### src/rtl/aes_round_ctrl_if.sv
// Handshake and strobe bundle between the AES round controller and its environment.
// The slave side is the controller; the master side drives keys, blocks and out_ready.
interface aes_round_ctrl_if;
    logic       key_valid;
    logic       key_ready;
    logic       key_done;
    logic       chg_key;
    logic       blk_valid;
    logic       blk_ready;
    logic       out_ready;
    logic       out_valid;
    logic [3:0] cur_round;
    logic       pre_add_en;
    logic       round_en;
    logic       skip_mix;
    logic       busy;
    logic       key_loaded;
    logic       key_err;

    modport master (
        output key_valid, key_done, blk_valid, out_ready,
        input  key_ready, chg_key, blk_ready, out_valid, cur_round,
               pre_add_en, round_en, skip_mix, busy, key_loaded, key_err
    );

    modport slave (
        input  key_valid, key_done, blk_valid, out_ready,
        output key_ready, chg_key, blk_ready, out_valid, cur_round,
               pre_add_en, round_en, skip_mix, busy, key_loaded, key_err
    );
endinterface

### src/rtl/aes_round_ctrl.sv
// Sequencer for an iterative AES datapath: key expansion handshake, initial
// AddRoundKey, NUM_ROUNDS full rounds (last one without MixColumns), result hold.
module aes_round_ctrl #(
    parameter int NUM_ROUNDS  = 10,
    parameter int KEY_TIMEOUT = 24
) (
    input  logic           clk,
    input  logic           rst,
    aes_round_ctrl_if.slave bus
);
    localparam int WW = (KEY_TIMEOUT < 2) ? 1 : $clog2(KEY_TIMEOUT + 1);
    localparam logic [3:0]    LAST_ROUND = 4'(NUM_ROUNDS);
    localparam logic [WW-1:0] WAIT_LAST  = WW'(KEY_TIMEOUT - 1);

    typedef enum logic [2:0] {
        S_IDLE, S_KEY_LOAD, S_KEY_WAIT, S_READY, S_PRE_ADD, S_ROUND, S_DONE
    } state_t;

    state_t        r_state, w_state_nxt;
    logic [3:0]    r_round, w_round_nxt;
    logic [WW-1:0] r_wait,  w_wait_nxt;
    logic          r_key_loaded, w_key_loaded_nxt;
    logic          r_key_err,    w_key_err_nxt;
    logic          w_last_round;

    assign w_last_round = (r_round == LAST_ROUND);

    always_ff @(posedge clk) begin
        if (rst) begin
            r_state      <= S_IDLE;
            r_round      <= '0;
            r_wait       <= '0;
            r_key_loaded <= 1'b0;
            r_key_err    <= 1'b0;
        end else begin
            r_state      <= w_state_nxt;
            r_round      <= w_round_nxt;
            r_wait       <= w_wait_nxt;
            r_key_loaded <= w_key_loaded_nxt;
            r_key_err    <= w_key_err_nxt;
        end
    end

    always_comb begin
        w_state_nxt      = r_state;
        w_round_nxt      = r_round;
        w_wait_nxt       = r_wait;
        w_key_loaded_nxt = r_key_loaded;
        w_key_err_nxt    = r_key_err;
        case (r_state)
            S_IDLE: begin
                if (bus.key_valid) begin
                    w_state_nxt      = S_KEY_LOAD;
                    w_key_loaded_nxt = 1'b0;
                    w_key_err_nxt    = 1'b0;
                end
            end
            S_KEY_LOAD: begin
                w_wait_nxt       = '0;
                w_key_loaded_nxt = 1'b0;
                w_state_nxt      = S_KEY_WAIT;
            end
            S_KEY_WAIT: begin
                // key_done wins over a timeout landing in the same cycle
                if (bus.key_done) begin
                    w_state_nxt      = S_READY;
                    w_key_loaded_nxt = 1'b1;
                end else if (r_wait == WAIT_LAST) begin
                    w_state_nxt   = S_IDLE;
                    w_key_err_nxt = 1'b1;
                end else begin
                    w_wait_nxt = r_wait + WW'(1);
                end
            end
            S_READY: begin
                if (bus.blk_valid) begin
                    w_state_nxt = S_PRE_ADD;
                    w_round_nxt = '0;
                end else if (bus.key_valid) begin
                    w_state_nxt      = S_KEY_LOAD;
                    w_key_loaded_nxt = 1'b0;
                    w_key_err_nxt    = 1'b0;
                end
            end
            S_PRE_ADD: begin
                w_state_nxt = S_ROUND;
                w_round_nxt = 4'd1;
            end
            S_ROUND: begin
                if (w_last_round) w_state_nxt = S_DONE;
                else              w_round_nxt = r_round + 4'd1;
            end
            S_DONE: begin
                if (bus.out_ready) begin
                    w_state_nxt = S_READY;
                    w_round_nxt = '0;
                end
            end
            default: begin
                w_state_nxt = S_IDLE;
                w_round_nxt = '0;
            end
        endcase
    end

    // Block has priority over key in READY, so key_ready looks at blk_valid.
    assign bus.key_ready  = (r_state == S_IDLE) || ((r_state == S_READY) && !bus.blk_valid);
    assign bus.blk_ready  = (r_state == S_READY);
    assign bus.chg_key    = (r_state == S_KEY_LOAD) || (r_state == S_KEY_WAIT);
    assign bus.pre_add_en = (r_state == S_PRE_ADD);
    assign bus.round_en   = (r_state == S_ROUND);
    assign bus.skip_mix   = (r_state == S_ROUND) && w_last_round;
    assign bus.out_valid  = (r_state == S_DONE);
    assign bus.cur_round  = r_round;
    assign bus.busy       = (r_state != S_IDLE) && (r_state != S_READY);
    assign bus.key_loaded = r_key_loaded;
    assign bus.key_err    = r_key_err;
endmodule

### src/flat_wrapper.sv
// flat-port wrapper written by rule: the top's interface ports become plain ports
module aes_round_ctrl_flat 
#(
    parameter int NUM_ROUNDS  = 10,
    parameter int KEY_TIMEOUT = 24
)
  (clk, rst, bus_key_valid, bus_key_done, bus_blk_valid, bus_out_ready, bus_key_ready, bus_chg_key, bus_blk_ready, bus_out_valid, bus_cur_round, bus_pre_add_en, bus_round_en, bus_skip_mix, bus_busy, bus_key_loaded, bus_key_err);
  aes_round_ctrl_if bus_i ();
  input  logic clk;
  input  logic rst;
  input wire logic [$bits(bus_i.key_valid)-1:0] bus_key_valid;
  input wire logic [$bits(bus_i.key_done)-1:0] bus_key_done;
  input wire logic [$bits(bus_i.blk_valid)-1:0] bus_blk_valid;
  input wire logic [$bits(bus_i.out_ready)-1:0] bus_out_ready;
  output wire logic [$bits(bus_i.key_ready)-1:0] bus_key_ready;
  output wire logic [$bits(bus_i.chg_key)-1:0] bus_chg_key;
  output wire logic [$bits(bus_i.blk_ready)-1:0] bus_blk_ready;
  output wire logic [$bits(bus_i.out_valid)-1:0] bus_out_valid;
  output wire logic [$bits(bus_i.cur_round)-1:0] bus_cur_round;
  output wire logic [$bits(bus_i.pre_add_en)-1:0] bus_pre_add_en;
  output wire logic [$bits(bus_i.round_en)-1:0] bus_round_en;
  output wire logic [$bits(bus_i.skip_mix)-1:0] bus_skip_mix;
  output wire logic [$bits(bus_i.busy)-1:0] bus_busy;
  output wire logic [$bits(bus_i.key_loaded)-1:0] bus_key_loaded;
  output wire logic [$bits(bus_i.key_err)-1:0] bus_key_err;
  assign bus_i.key_valid = bus_key_valid;
  assign bus_i.key_done = bus_key_done;
  assign bus_i.blk_valid = bus_blk_valid;
  assign bus_i.out_ready = bus_out_ready;
  assign bus_key_ready = bus_i.key_ready;
  assign bus_chg_key = bus_i.chg_key;
  assign bus_blk_ready = bus_i.blk_ready;
  assign bus_out_valid = bus_i.out_valid;
  assign bus_cur_round = bus_i.cur_round;
  assign bus_pre_add_en = bus_i.pre_add_en;
  assign bus_round_en = bus_i.round_en;
  assign bus_skip_mix = bus_i.skip_mix;
  assign bus_busy = bus_i.busy;
  assign bus_key_loaded = bus_i.key_loaded;
  assign bus_key_err = bus_i.key_err;
  aes_round_ctrl #(.NUM_ROUNDS(NUM_ROUNDS), .KEY_TIMEOUT(KEY_TIMEOUT)) u_core (.clk(clk), .rst(rst), .bus(bus_i));
endmodule
### config.mk
export PLATFORM = asap7
export DESIGN_NAME = aes_round_ctrl_flat
export DESIGN_NICKNAME = d
export VERILOG_FILES = /design/src/rtl/aes_round_ctrl_if.sv /design/src/rtl/aes_round_ctrl.sv /design/src/flat_wrapper.sv
export SDC_FILE = /design/constraint.sdc
export NUM_CORES = 1
export LEC_CHECK = 0
export CAP_MARGIN = 20
export CORE_MARGIN = 3
export CORE_UTILIZATION = 61
export CORNER = TC
export DETAILED_ROUTE_END_ITERATION = 8
export DONT_BUFFER_PORTS = 1
export GPL_ROUTABILITY_DRIVEN = 0
export GPL_TIMING_DRIVEN = 0
export PLACE_DENSITY = 0.79
export SLEW_MARGIN = 20
export SYNTH_ARGS = -nofsm -noshare
export SYNTH_HDL_FRONTEND = slang
export SYNTH_SLANG_ARGS = --single-unit
### constraint.sdc
# times in ps, capacitances in fF
create_clock -name clk -period 300 [get_ports clk]
set_clock_uncertainty 20 [all_clocks]
set_input_delay 45 -clock clk [delete_from_list [all_inputs] [get_ports clk]]
set_output_delay 45 -clock clk [all_outputs]
set_load 2 [all_outputs]
# Word level (Yosys, flattened, before mapping)

Index checks and enable logic that the tools add are counted.

Logic and storage cells: 67
Output and inout port bits: 14
Input port bits: 6
Bits in registers: 14

Mux-type cells: 23
Add/sub/neg operators: 2
Bitwise logic cells: 1
Reduce and logical (&&, ||, !) cells: 17
Eq/ne operators: 19

Operators with widths:

| operator                                      | number |
|---|---|
| one-hot mux 3 bit (7 select lines)            | 1 |
| one-hot mux 4 bit (5 select lines)            | 1 |
| 2-to-1 mux 3 bit                              | 6 |
| != test 2 bit, second input constant          | 7 |
| 2-to-1 mux 4 bit                              | 3 |
| 2-to-1 mux 5 bit                              | 2 |
| one-hot mux 5 bit (2 select lines)            | 1 |
| == test 3 bit, second input constant          | 3 |
| AND reduction 3 bit                           | 3 |
| AND reduction 4 bit                           | 2 |
| 2-to-1 mux 1 bit                              | 7 |
| == test 3 x 2 -> 1 bit, second input constant | 2 |
| != test 3 x 2 -> 1 bit, second input constant | 2 |
| nonzero test 3 bit                            | 2 |
| adder 5 x 1 -> 5 bit, second input constant   | 1 |
| == test 5 bit, second input constant          | 1 |
| adder 4 x 1 -> 4 bit, second input constant   | 1 |
| == test 4 bit, second input constant          | 1 |
| != test 2 x 1 -> 1 bit, second input constant | 2 |
| one-hot mux 1 bit (4 select lines)            | 1 |
| nonzero test 4 bit                            | 1 |
| == test 3 x 1 -> 1 bit, second input constant | 1 |
| logical AND 1 bit                             | 3 |
| logical NOT 3 bit                             | 1 |
| 6 further kinds                               | 7 |

# Longest topological paths before layout

Gate-level depths: netlist of the first run.

Depth in word-level cells: 4
Mapped depth: 6
Gate-level depth less buffers: 6

# Worst setup path after synthesis of the first run

Ideal clock, no wire load.

Kind: reg2reg
From: reg u_core.r_round[0] (netlist: u_core.bus.cur_round[0])
To: reg u_core.r_round[0] (netlist: u_core.bus.cur_round[0])
Setup time: 20.2 ps
Slack: 32.7 ps
Buffers on the path: 1
Required time: 259.8 ps
Arrival time: 227.1 ps
Period minus slack after synthesis: 267.3 ps
Stages on the path, launching flop included: 7
Cell sequence: DFFHQNx1 > INVx3 > OR4x1 > OA211x2 > BUFx6f > NAND3x1 > OA211x2

Cells in the longest elaborated chain, start to end: 3
Elaborated cells on any way between the ends: 6
Classes of those cells: 1 x add/sub; 2 x eq/ne; 2 x mux; 1 x reduce/logical

RTL lines:

| item                                                                      | RTL line                                   | text |
|---|---|---|
| start, declared                                                           | aes_round_ctrl.sv:20                       | `logic [3:0] r_round, w_round_nxt;` |
| start signal, assigned                                                    | aes_round_ctrl.sv:37                       | `r_round <= w_round_nxt;` |
| adder 4 x 1 -> 4 bit or == test 4 bit (tied branches)                     | aes_round_ctrl.sv:91, aes_round_ctrl.sv:26 |  |
| 2-to-1 mux 4 bit or != test 2 bit (tied branches)                         | --                                         |  |
| one-hot mux 4 bit (5 select lines) or AND reduction 4 bit (tied branches) | --                                         |  |

Several ways; a longest one is shown, not always the timed one. The select of a mux whose other input is x is not followed.
A chain may end at the register's enable or synchronous reset.

# Worst setup path in the final report of the first run

From: reg u_core.r_state[2]
To: out bus_chg_key

Cells in the longest elaborated chain, start to end: 2
Elaborated cells on any way between the ends: 3
Classes of those cells: 2 x eq/ne; 1 x reduce/logical

RTL lines:

| item                                                             | RTL line              | text |
|---|---|---|
| start, declared                                                  | aes_round_ctrl.sv:19  | `state_t r_state, w_state_nxt;` |
| start signal, assigned                                           | aes_round_ctrl.sv:36  | `r_state <= w_state_nxt;` |
| == test 3 x 1 -> 1 bit or == test 3 x 2 -> 1 bit (tied branches) | aes_round_ctrl.sv:109 | `assign bus.chg_key = (r_state == S_KEY_LOAD) \|\| (r_state == S_KEY_WAIT);` |
| logical OR 1 bit (*)                                             | aes_round_ctrl.sv:109 |  |
| end, declared                                                    | flat_wrapper.sv:16    | `output wire logic [$bits(bus_i.chg_key)-1:0] bus_chg_key;` |

Every way passes the cells marked *; elsewhere a longest branch is shown, timed or not.

==> results of run 1 <==
## cell usage in the layout (no fill, tap or decap), types with 2 or more instances in the layout
cell type,n
INVx1,15
DFFHQNx1,14
NOR2x1,9
BUFx2,8
AND3x1,8
OR3x1,8
NAND2x1,8
AO21x1,7
AND2x2,6
OA21x2,6
OAI21x1,4
OA211x2,4
INVx2,3
OR4x1,3
AOI21x1,3
AO22x1,3
BUFx3,3
INVx3,2
BUFx6f,2
AO32x1,2
AO221x1,2
AOI211x1,2
## cells by family after synthesis
group,count (synthesis),synth area share (%)
xor gates and xnor gates,1,1.08
buffers and inverters,26,10.5
and+or+nand+nor,50,31.6
DFF,14,27.6
AOI/OAI and AO/OA,37,29.2
## routing by layer
metal  routed length (microns)  track usage [%]
M2                         106             6.12
M6                           0                0
M5                          21             1.42
M3                         140             5.85
M4                          34             1.58
M7                           0                0
## state kept, by name (all words and copies together) (netlist names)
register and count:
u_core.bus.key_loaded 1, u_core.r_state 3, u_core.bus.cur_round 4, u_core.bus.key_err 1, u_core.r_wait 5
## Yosys cell counts (3+ instances only)
master,number,area share (%)
INVx1,15,4.4
DFFHQNx1,14,28
NAND2x1,8,4.7
INVx2,3,1.2
OR4x1,3,2.1
OA21x2,6,4.1
NOR2x1,9,5.3
AO21x1,7,4.1
OA211x2,4,3.2
AND2x2,6,3.5
AOI21x1,3,2.4
OR3x1,8,4.7
AND3x1,8,4.7
OAI21x1,4,3.2
BUFx2,4,2.0
AO22x1,3,2.7
## layout make-up
cell class	instances	area [sq um]	area share, %
flip-flops and latches	14	4.08	24.8
clock buffers	4	0.335	2.04
repair buffers	4	0.335	2.04
well taps	34	0.991	6.02
plain buffers	6	0.583	3.54
inverters	20	0.977	5.93
multi-input cells	88	9.16	55.6
## path summary, 6_finish.rpt
| path | to | cells past startpoint | startpoint |
|---|---|---|---|
| worst min register to register | u_core.r_wait[2]$_SDFFE_PP0P_ | 2 | u_core.r_wait[2]$_SDFFE_PP0P_ |
| worst max-delay path | bus_chg_key | 3 | u_core.r_state[2]$_SDFFE_PP0P_ |
| worst max register to register | u_core.r_wait[4]$_SDFFE_PP0P_ | 5 | u_core.r_wait[1]$_SDFFE_PP0P_ |
| worst min-delay path | u_core.r_state[2]$_SDFFE_PP0P_ | 2 | bus_blk_valid |
## repair_timing
| action | CTS | global route |
|---|---|---|
| hold endpoints to repair | 1 | 0 |
| gates resized for setup | 0 | 0 |
| setup endpoints to repair | 0 | 2 |
| setup buffers | 0 | 3 |
| hold buffers | 1 | 0 |
## power breakdown
part           internal [mW]  switching [mW]
registers             0.0584         0.00225
logic                 0.0210          0.0246
clock network         0.0164          0.0195
total                 0.0958          0.0463
## through the flow
stage               hold WS, ps  utilization [%]
floorplan                  48.0                -
global placement           48.8             70.8
global route               1.38             73.8
CTS                        2.85             72.6
finish                     1.04             73.8
detailed placement         49.1             70.8
==> flow_metrics.tcl, run 1 <==
set metrics [dict create \
    ios 20 \
    fin_total_pwr_uw 142 \
    crit_path_end_kind "primary output" \
    rsz0062_at_grt "false" \
    path_cells "BUFx2, AND3x1, OR2x2" \
    pre_cts_ws_ps 19.1 \
    ant_nets 0 \
    path_max_fanout 10 \
    hpwl_microns 246 \
    fin_crit_ps 292 \
    initial_utilization_pct 66.3 \
    core_area_sq_um 22.3 \
    slowest_stage "DFFHQNx1" \
    fill_cells 118 \
    grt_use_total_pct 3.06 \
    cts_inserted_buffers 3 \
    die_h_microns 10.9 \
    tritoncts "built" \
    cts_sinks 14 \
    insertedDiodeCount 0 \
    worst_pin_slew_ps 63.5 \
    setup_slack_ps 8.06 \
    dpl_cell_area_sq_um 15.8 \
    post-route-period-util_pct 97.3 \
    p_per_area_nw_per_um2 8630 \
    critical_path.top_delay_family "flip-flops" \
    synth.avg_cell_area_sq_um 0.116 \
    synth-seq-cells 14 \
    layout-drive-gt1-share_pct 33.1 \
    r2r_slack_ps 21 \
    maxCapViolCount 0 \
    nNetsFinal 143 \
    io_buffers 0 \
    async_flop_share_pct 0 \
    timing.final.max_slew_violations 0 \
    grt_pass1_wl_microns 490 \
    netlist_area_sq_um 14.8 \
    hold_class "in -> reg" \
    drt_iter0_markers 35 \
    synth-main-ff-cell "DFFHQNx1" \
    slew_headroom_pct 80.2 \
    die-area_sq_um 119 \
    setup_viol 0 \
    wire_per_inst_microns 1.78 \
    cts-root-buf "BUFx2" \
    dp_cells 162 \
    p_leak_nw 15.4 \
    final_cells 170 \
    postLayoutCellArea_sq_um 16.5 \
    htreeDepth 1 \
    cts_buffer_depth 2 \
    fmax_mhz 3430 \
    crit_type "reg -> out" \
    synthDistinctLibCells 34 \
    synth_seq_area_share_pct 27.6 \
    routed_wl_microns 303 \
    cp.arrival_ps 227 \
    ir_worst_vdd_mv 3.06 \
    hold_viol 0 \
    worstPathRequired_ps 235 \
    grt_max_degree 11 \
    first_global_vias 1059 \
    yosys_warnings 1 \
    status "complete, no violations" \
    drtPass1Iterations 3 \
    syn_nets 134 \
    syn_to_final_growth_pct 11.2 \
    critPathBufInv 1 \
    fin_tns_setup_ps 0 \
    overflow 0 \
    syn_inst 128 \
    vias 1150 \
    setup.worst_path.start_class "register" \
    die_w_microns 10.9 \
    std_cell_rows 17 \
    slowest_delay_ps 73 \
    clk_pin_slew_ps 31 \
    drt_drc_violations_left 0 \
    post_drt_via_cell_ratio 6.76 \
    clk_latency_ps 45 \
]
No activity file was read; power rests on OpenSTA's default activity.
==> run 2, diff against run 1 <==
CORE_ASPECT_RATIO = 0.8   (was unset)
==> run 2 against run 1 <==
Against the previous run: critical path depth up 1; clock power barely moved; total power rose by 0.84%; utilization increased by 0.27 points; worst setup slack gained 1.3 ps; critical endpoint is now bus_key_ready; sequential power about the same; final area is 0.62% lower.
==> flow_metrics.tcl, run 2 (synthesis gave the netlist of run 1 again) <==
set metrics [dict create \
    status "complete, no violations" \
    hpwl_microns 252 \
    slew_headroom_pct 78.4 \
    r2r_cells 6 \
    timing.final.max_slew_violations 0 \
    ios 20 \
    layout-drive-gt1-share_pct 33.1 \
    fin_total_pwr_uw 143 \
    worstSetupStartpoint "u_core.r_state[1]$_SDFFE_PP0P_" \
    final_cells 166 \
    nNetsFinal 143 \
    setup.worst_path.end "bus_key_ready" \
    worstPathRequired_ps 235 \
    cts_inserted_buffers 3 \
    grt_max_degree 11 \
    hold_class "in -> reg" \
    ir_worst_vdd_mv 3.36 \
    cts_buffer_depth 2 \
    setup.worst_path.start_class "register" \
    tritoncts "built" \
    clk_pin_slew_ps 28 \
    core_area_sq_um 22.1 \
    die-area_sq_um 120 \
    mostFrequentLayoutCell "INVx1" \
    rsz0062_at_grt "false" \
    slowest_stage "DFFHQNx1" \
    drt_iter0_markers 59 \
    post-route-period-util_pct 96.9 \
    p_leak_nw 15.4 \
    critPathBufInv 2 \
    htreeDepth 1 \
    postLayoutCellArea_sq_um 16.4 \
    final_util_pct 74.1 \
    holdWs_ps 3.17 \
    grt_pass1_wl_microns 508 \
    largest_register_ffs 5 \
    slowest_delay_ps 73 \
    crit-reg2reg-launch "u_core.bus.cur_round[0]$_SDFFE_PP0P_" \
    wl_m3_microns 145 \
    worst_pin_slew_ps 69.1 \
    die_w_microns 11.5 \
    crit_path_end_kind "primary output" \
    ant_nets 0 \
    p_per_area_nw_per_um2 8760 \
    syn_to_final_growth_pct 10.5 \
    grt_use_total_pct 3.23 \
    std_cell_rows 15 \
    dp_cells 158 \
    initial_utilization_pct 67.0 \
    fmax_mhz 3440 \
    r2r_slack_ps 18 \
    r2r-end "u_core.bus.cur_round[0]$_SDFFE_PP0P_" \
    worstSetupPathDepth 4 \
    path_cells "BUFx3, OR3x1, INVx1, OA21x2" \
    drtPass1Iterations 4 \
    critical_path.top_delay_family "flip-flops" \
    setup_slack_ps 9.32 \
    hold_viol 0 \
    largest-register "u_core.r_wait" \
    io_buffers 0 \
    setup_viol 0 \
    overflow 0 \
    cts_sinks 14 \
    clk_latency_ps 44 \
    highest-signal-layer "M5" \
    die_h_microns 10.4 \
    m4_length_microns 56 \
    post_drt_via_cell_ratio 7.43 \
    crit_type "reg -> out" \
    vias 1234 \
    drt-m2-wl_microns 118 \
    insertedDiodeCount 0 \
    path_max_fanout 10 \
    wire_per_inst_microns 1.97 \
    dpl_cell_area_sq_um 15.7 \
    first_global_vias 1063 \
    drt_drc_violations_left 0 \
    pre_cts_ws_ps 15.1 \
    cts-root-buf "BUFx2" \
    maxCapViolCount 0 \
    cp.arrival_ps 226 \
    final_cell_mix "INVx1 (15), DFFHQNx1 (14), NOR2x1 (9)" \
    fin_tns_setup_ps 0 \
    routed_wl_microns 327 \
    fill_cells 117 \
    fin_crit_ps 291 \
]
## run 2: cell types whose count changed in the layout (fill, tap and decap cells not counted)
| cell | before | now |
|---|---|---|
| BUFx2 | 8 | 7 |
| BUFx3 | 3 | 4 |
## run 2: final cells by class
type / count / area [sq um] / area share [%]
clock buffer: 4 / 0.335 / 2.05
inverter: 20 / 0.977 / 5.97
buffer: 6 / 0.598 / 3.65
timing repair buffer: 4 / 0.335 / 2.05
tap: 30 / 0.875 / 5.35
multi-input combinational: 88 / 9.16 / 56.0
sequential: 14 / 4.08 / 25.0
## run 2: where the power goes
part           switching (mW)  leakage [nW]  internal (mW)
clock network          0.0197         0.341         0.0164
logic                  0.0251          12.0         0.0212
registers             0.00250          3.08         0.0584
total                  0.0473          15.4         0.0960
## run 2: timing repair
action | CTS | global route
gates resized for setup | 0 | 1
hold buffers | 1 | 0
endpoints found under the hold margin | 1 | 0
endpoints found under the setup margin | 0 | 2
setup buffers | 0 | 3
## run 2: worst reg2reg max path, delay by kind of cell, from the launching register on
family          cells  stage delay (ps)
flops               1               75
simple gates        2               67
buf+inv             2               41
compound gates      2               72
## run 2: worst min path at each step
stage | cells after the start | slack [ps] | endpoint | from
after floorplan | 2 | 48 | u_core.bus.key_loaded$_SDFFE_PP0P_ | bus_key_done
after global placement | 2 | 49 | u_core.bus.key_loaded$_SDFFE_PP0P_ | bus_key_done
after detailed placement | 2 | 50 | u_core.bus.key_loaded$_SDFFE_PP0P_ | bus_key_done
after CTS | 2 | 3 | u_core.r_state[2]$_SDFFE_PP0P_ | bus_blk_valid
after global routing | 2 | 1 | u_core.r_state[2]$_SDFFE_PP0P_ | bus_blk_valid
final | 2 | 3 | u_core.r_state[2]$_SDFFE_PP0P_ | bus_blk_valid
## run 2: routing by layer
layer | vias up | GRT usage (%)
M6 | 0 | 0
M2 | 655 | 6.72
M4 | 14 | 2.81
M5 | 0 | 0.532
M7 | - | 0
M1 | 461 | -
M3 | 104 | 5.77
==> run 3, diff against run 2 <==
MAX_ROUTING_LAYER = M5   (was unset)
clock period = 323 ps   (was 300 ps; I/O delays follow)
==> run 3 against run 2 <==
Against the previous run: sequential cell count is the same; via count shrank 3.7%; hold slack gained 3.2 ps; worst setup slack gained 11 ps; first-iteration DRC count shrank 3.4%; critical endpoint unchanged; utilization shrank 1.3 points; critical path type unchanged; largest cell class unchanged.
==> flow_metrics.tcl, run 3 (synthesis gave the netlist of run 1 again) <==
set metrics [dict create \
    ir_worst_vdd_mv 3.12 \
    r2r-end "u_core.bus.cur_round[0]$_SDFFE_PP0P_" \
    p_leak_nw 14.9 \
    status "complete, no violations" \
    grt_use_total_pct 4.22 \
    die_h_microns 10.4 \
    first_global_vias 1056 \
    r2r_cells 6 \
    rsz0062_at_grt "false" \
    swShare_pct 33.5 \
    wl_m3_microns 147 \
    cts_resized 0 \
    final_cell_mix "INVx1 (15), DFFHQNx1 (14), NOR2x1 (9)" \
    path_cells "BUFx2, OR3x1, INVx1, OA21x2" \
    final_util_pct 72.8 \
    slowest_delay_ps 74 \
    worstSetupStartpoint "u_core.r_state[1]$_SDFFE_PP0P_" \
    internal_power_uw 87.2 \
    ant_nets 0 \
    maxCapViolCount 0 \
    seqPwrFrac_pct 43.4 \
    p_clk_share_pct 25.9 \
    initial_utilization_pct 67.0 \
    path_max_fanout 10 \
    fin_tns_setup_ps 0 \
    die-area_sq_um 120 \
    drt_iter0_markers 57 \
    fin_total_pwr_uw 131 \
    die_w_microns 11.5 \
    worstPathRequired_ps 255 \
    io_buffers 0 \
    clk_pin_slew_ps 29 \
    critical_path.top_delay_family "flip-flops" \
    ios 20 \
    setup.worst_path.end "bus_key_ready" \
    largest_register_ffs 5 \
    post_drt_via_cell_ratio 7.29 \
    crit-reg2reg-launch "u_core.bus.cur_round[0]$_SDFFE_PP0P_" \
    tritoncts "built" \
    p_per_area_nw_per_um2 8150 \
    worst_pin_slew_ps 68.9 \
    fin_crit_ps 303 \
    slowest_stage "DFFHQNx1" \
    mostFrequentLayoutCell "INVx1" \
    insertedDiodeCount 0 \
    cts_setup_buffers 0 \
    hold_viol 0 \
    crit_path_end_kind "primary output" \
    hold_class "in -> reg" \
    r2r_slack_ps 41 \
    drtPass1Iterations 4 \
    slew_headroom_pct 78.5 \
    cts_buffer_depth 2 \
    fmax_mhz 3300 \
    overflow 0 \
    hpwl_microns 252 \
    cts-root-buf "BUFx2" \
    holdWs_ps 6.42 \
    drt-m2-wl_microns 118 \
    drt_drc_violations_left 0 \
    m4_length_microns 53 \
    clk_latency_ps 45 \
    cp.arrival_ps 234 \
    cts_hold_buf 0 \
    vias 1188 \
    p_switching_uw 43.9 \
    std_cell_rows 15 \
    wire_per_inst_microns 2.01 \
    htreeDepth 1 \
    post-route-period-util_pct 93.8 \
    setup.worst_path.start_class "register" \
    core_area_sq_um 22.1 \
    grt_max_degree 11 \
    setup_viol 0 \
    crit_type "reg -> out" \
    largest-register "u_core.r_wait" \
    pwr-share-comb_pct 30.7 \
    routed_wl_microns 328 \
    layout-drive-gt1-share_pct 31.6 \
    syn_to_final_growth_pct 8.67 \
    timing.final.max_slew_violations 0 \
    critPathBufInv 2 \
    grt_pass1_wl_microns 512 \
    worstSetupPathDepth 4 \
    nNetsFinal 140 \
    cts_inserted_buffers 3 \
    cts_sinks 14 \
]
[run 3: cell types whose count changed in the layout (fill, tap and decap cells not counted), sizes merged]
| cell | change |
|---|---|
| BUF | -3 |
[run 3: final cells by class]
class / count / area [sq um]
Multi-Input combinational cell: 88 / 9.16
Timing Repair Buffer: 1 / 0.0729
Clock buffer: 4 / 0.335
Buffer: 6 / 0.583
Sequential cell: 14 / 4.08
Inverter: 20 / 0.977
Tap cell: 30 / 0.875
Fill cell: 121 / 6.01
[run 3: worst min-delay path by stage]
stage                                  start                                 end  slack (ps)  cells after the start
6_report                       bus_blk_valid      u_core.r_state[2]$_SDFFE_PP0P_           6                      2
5_1_grt                        bus_blk_valid      u_core.r_state[2]$_SDFFE_PP0P_           5                      2
4_1_cts                         bus_key_done  u_core.bus.key_loaded$_SDFFE_PP0P_         0.4                      2
3_5_place_dp   u_core.r_wait[2]$_SDFFE_PP0P_       u_core.r_wait[2]$_SDFFE_PP0P_          51                      2
3_3_place_gp   u_core.r_wait[2]$_SDFFE_PP0P_       u_core.r_wait[2]$_SDFFE_PP0P_          50                      2
2_1_floorplan  u_core.r_wait[2]$_SDFFE_PP0P_       u_core.r_wait[2]$_SDFFE_PP0P_          48                      2
[run 3: through the flow]
step / setup slack [ps] / instances / cell area (sq um)
after detailed placement: 38.1 / 158 / 15.7
after global placement: 42.0 / 158 / 15.7
after global routing: 12.1 / 163 / 16.1
after CTS: 20.9 / 162 / 16.0
after floorplan: 55.7 / 128 / 14.8
final: 20.1 / 163 / 16.1
[run 3: metal layers]
layer	track usage, %	vias up	share of wire (%)
M6	-	0	0
M1	-	455	-
M2	6.97	634	36
M4	2.68	18	16
M7	-	-	0
M3	5.65	81	45
M5	0.632	0	2.7
[run 3: power by group through the flow]
| stage | combinational [mW] | sequential (mW) | clock, mW |
|---|---|---|---|
| after floorplan | 0.0361 | 0.0588 | 0 |
| after global placement | 0.0397 | 0.0591 | 0 |
| after detailed placement | 0.0400 | 0.0591 | 0 |
| after CTS | 0.0401 | 0.0569 | 0.0339 |
| after global routing | 0.0421 | 0.0570 | 0.0353 |
| final | 0.0402 | 0.0569 | 0.0340 |
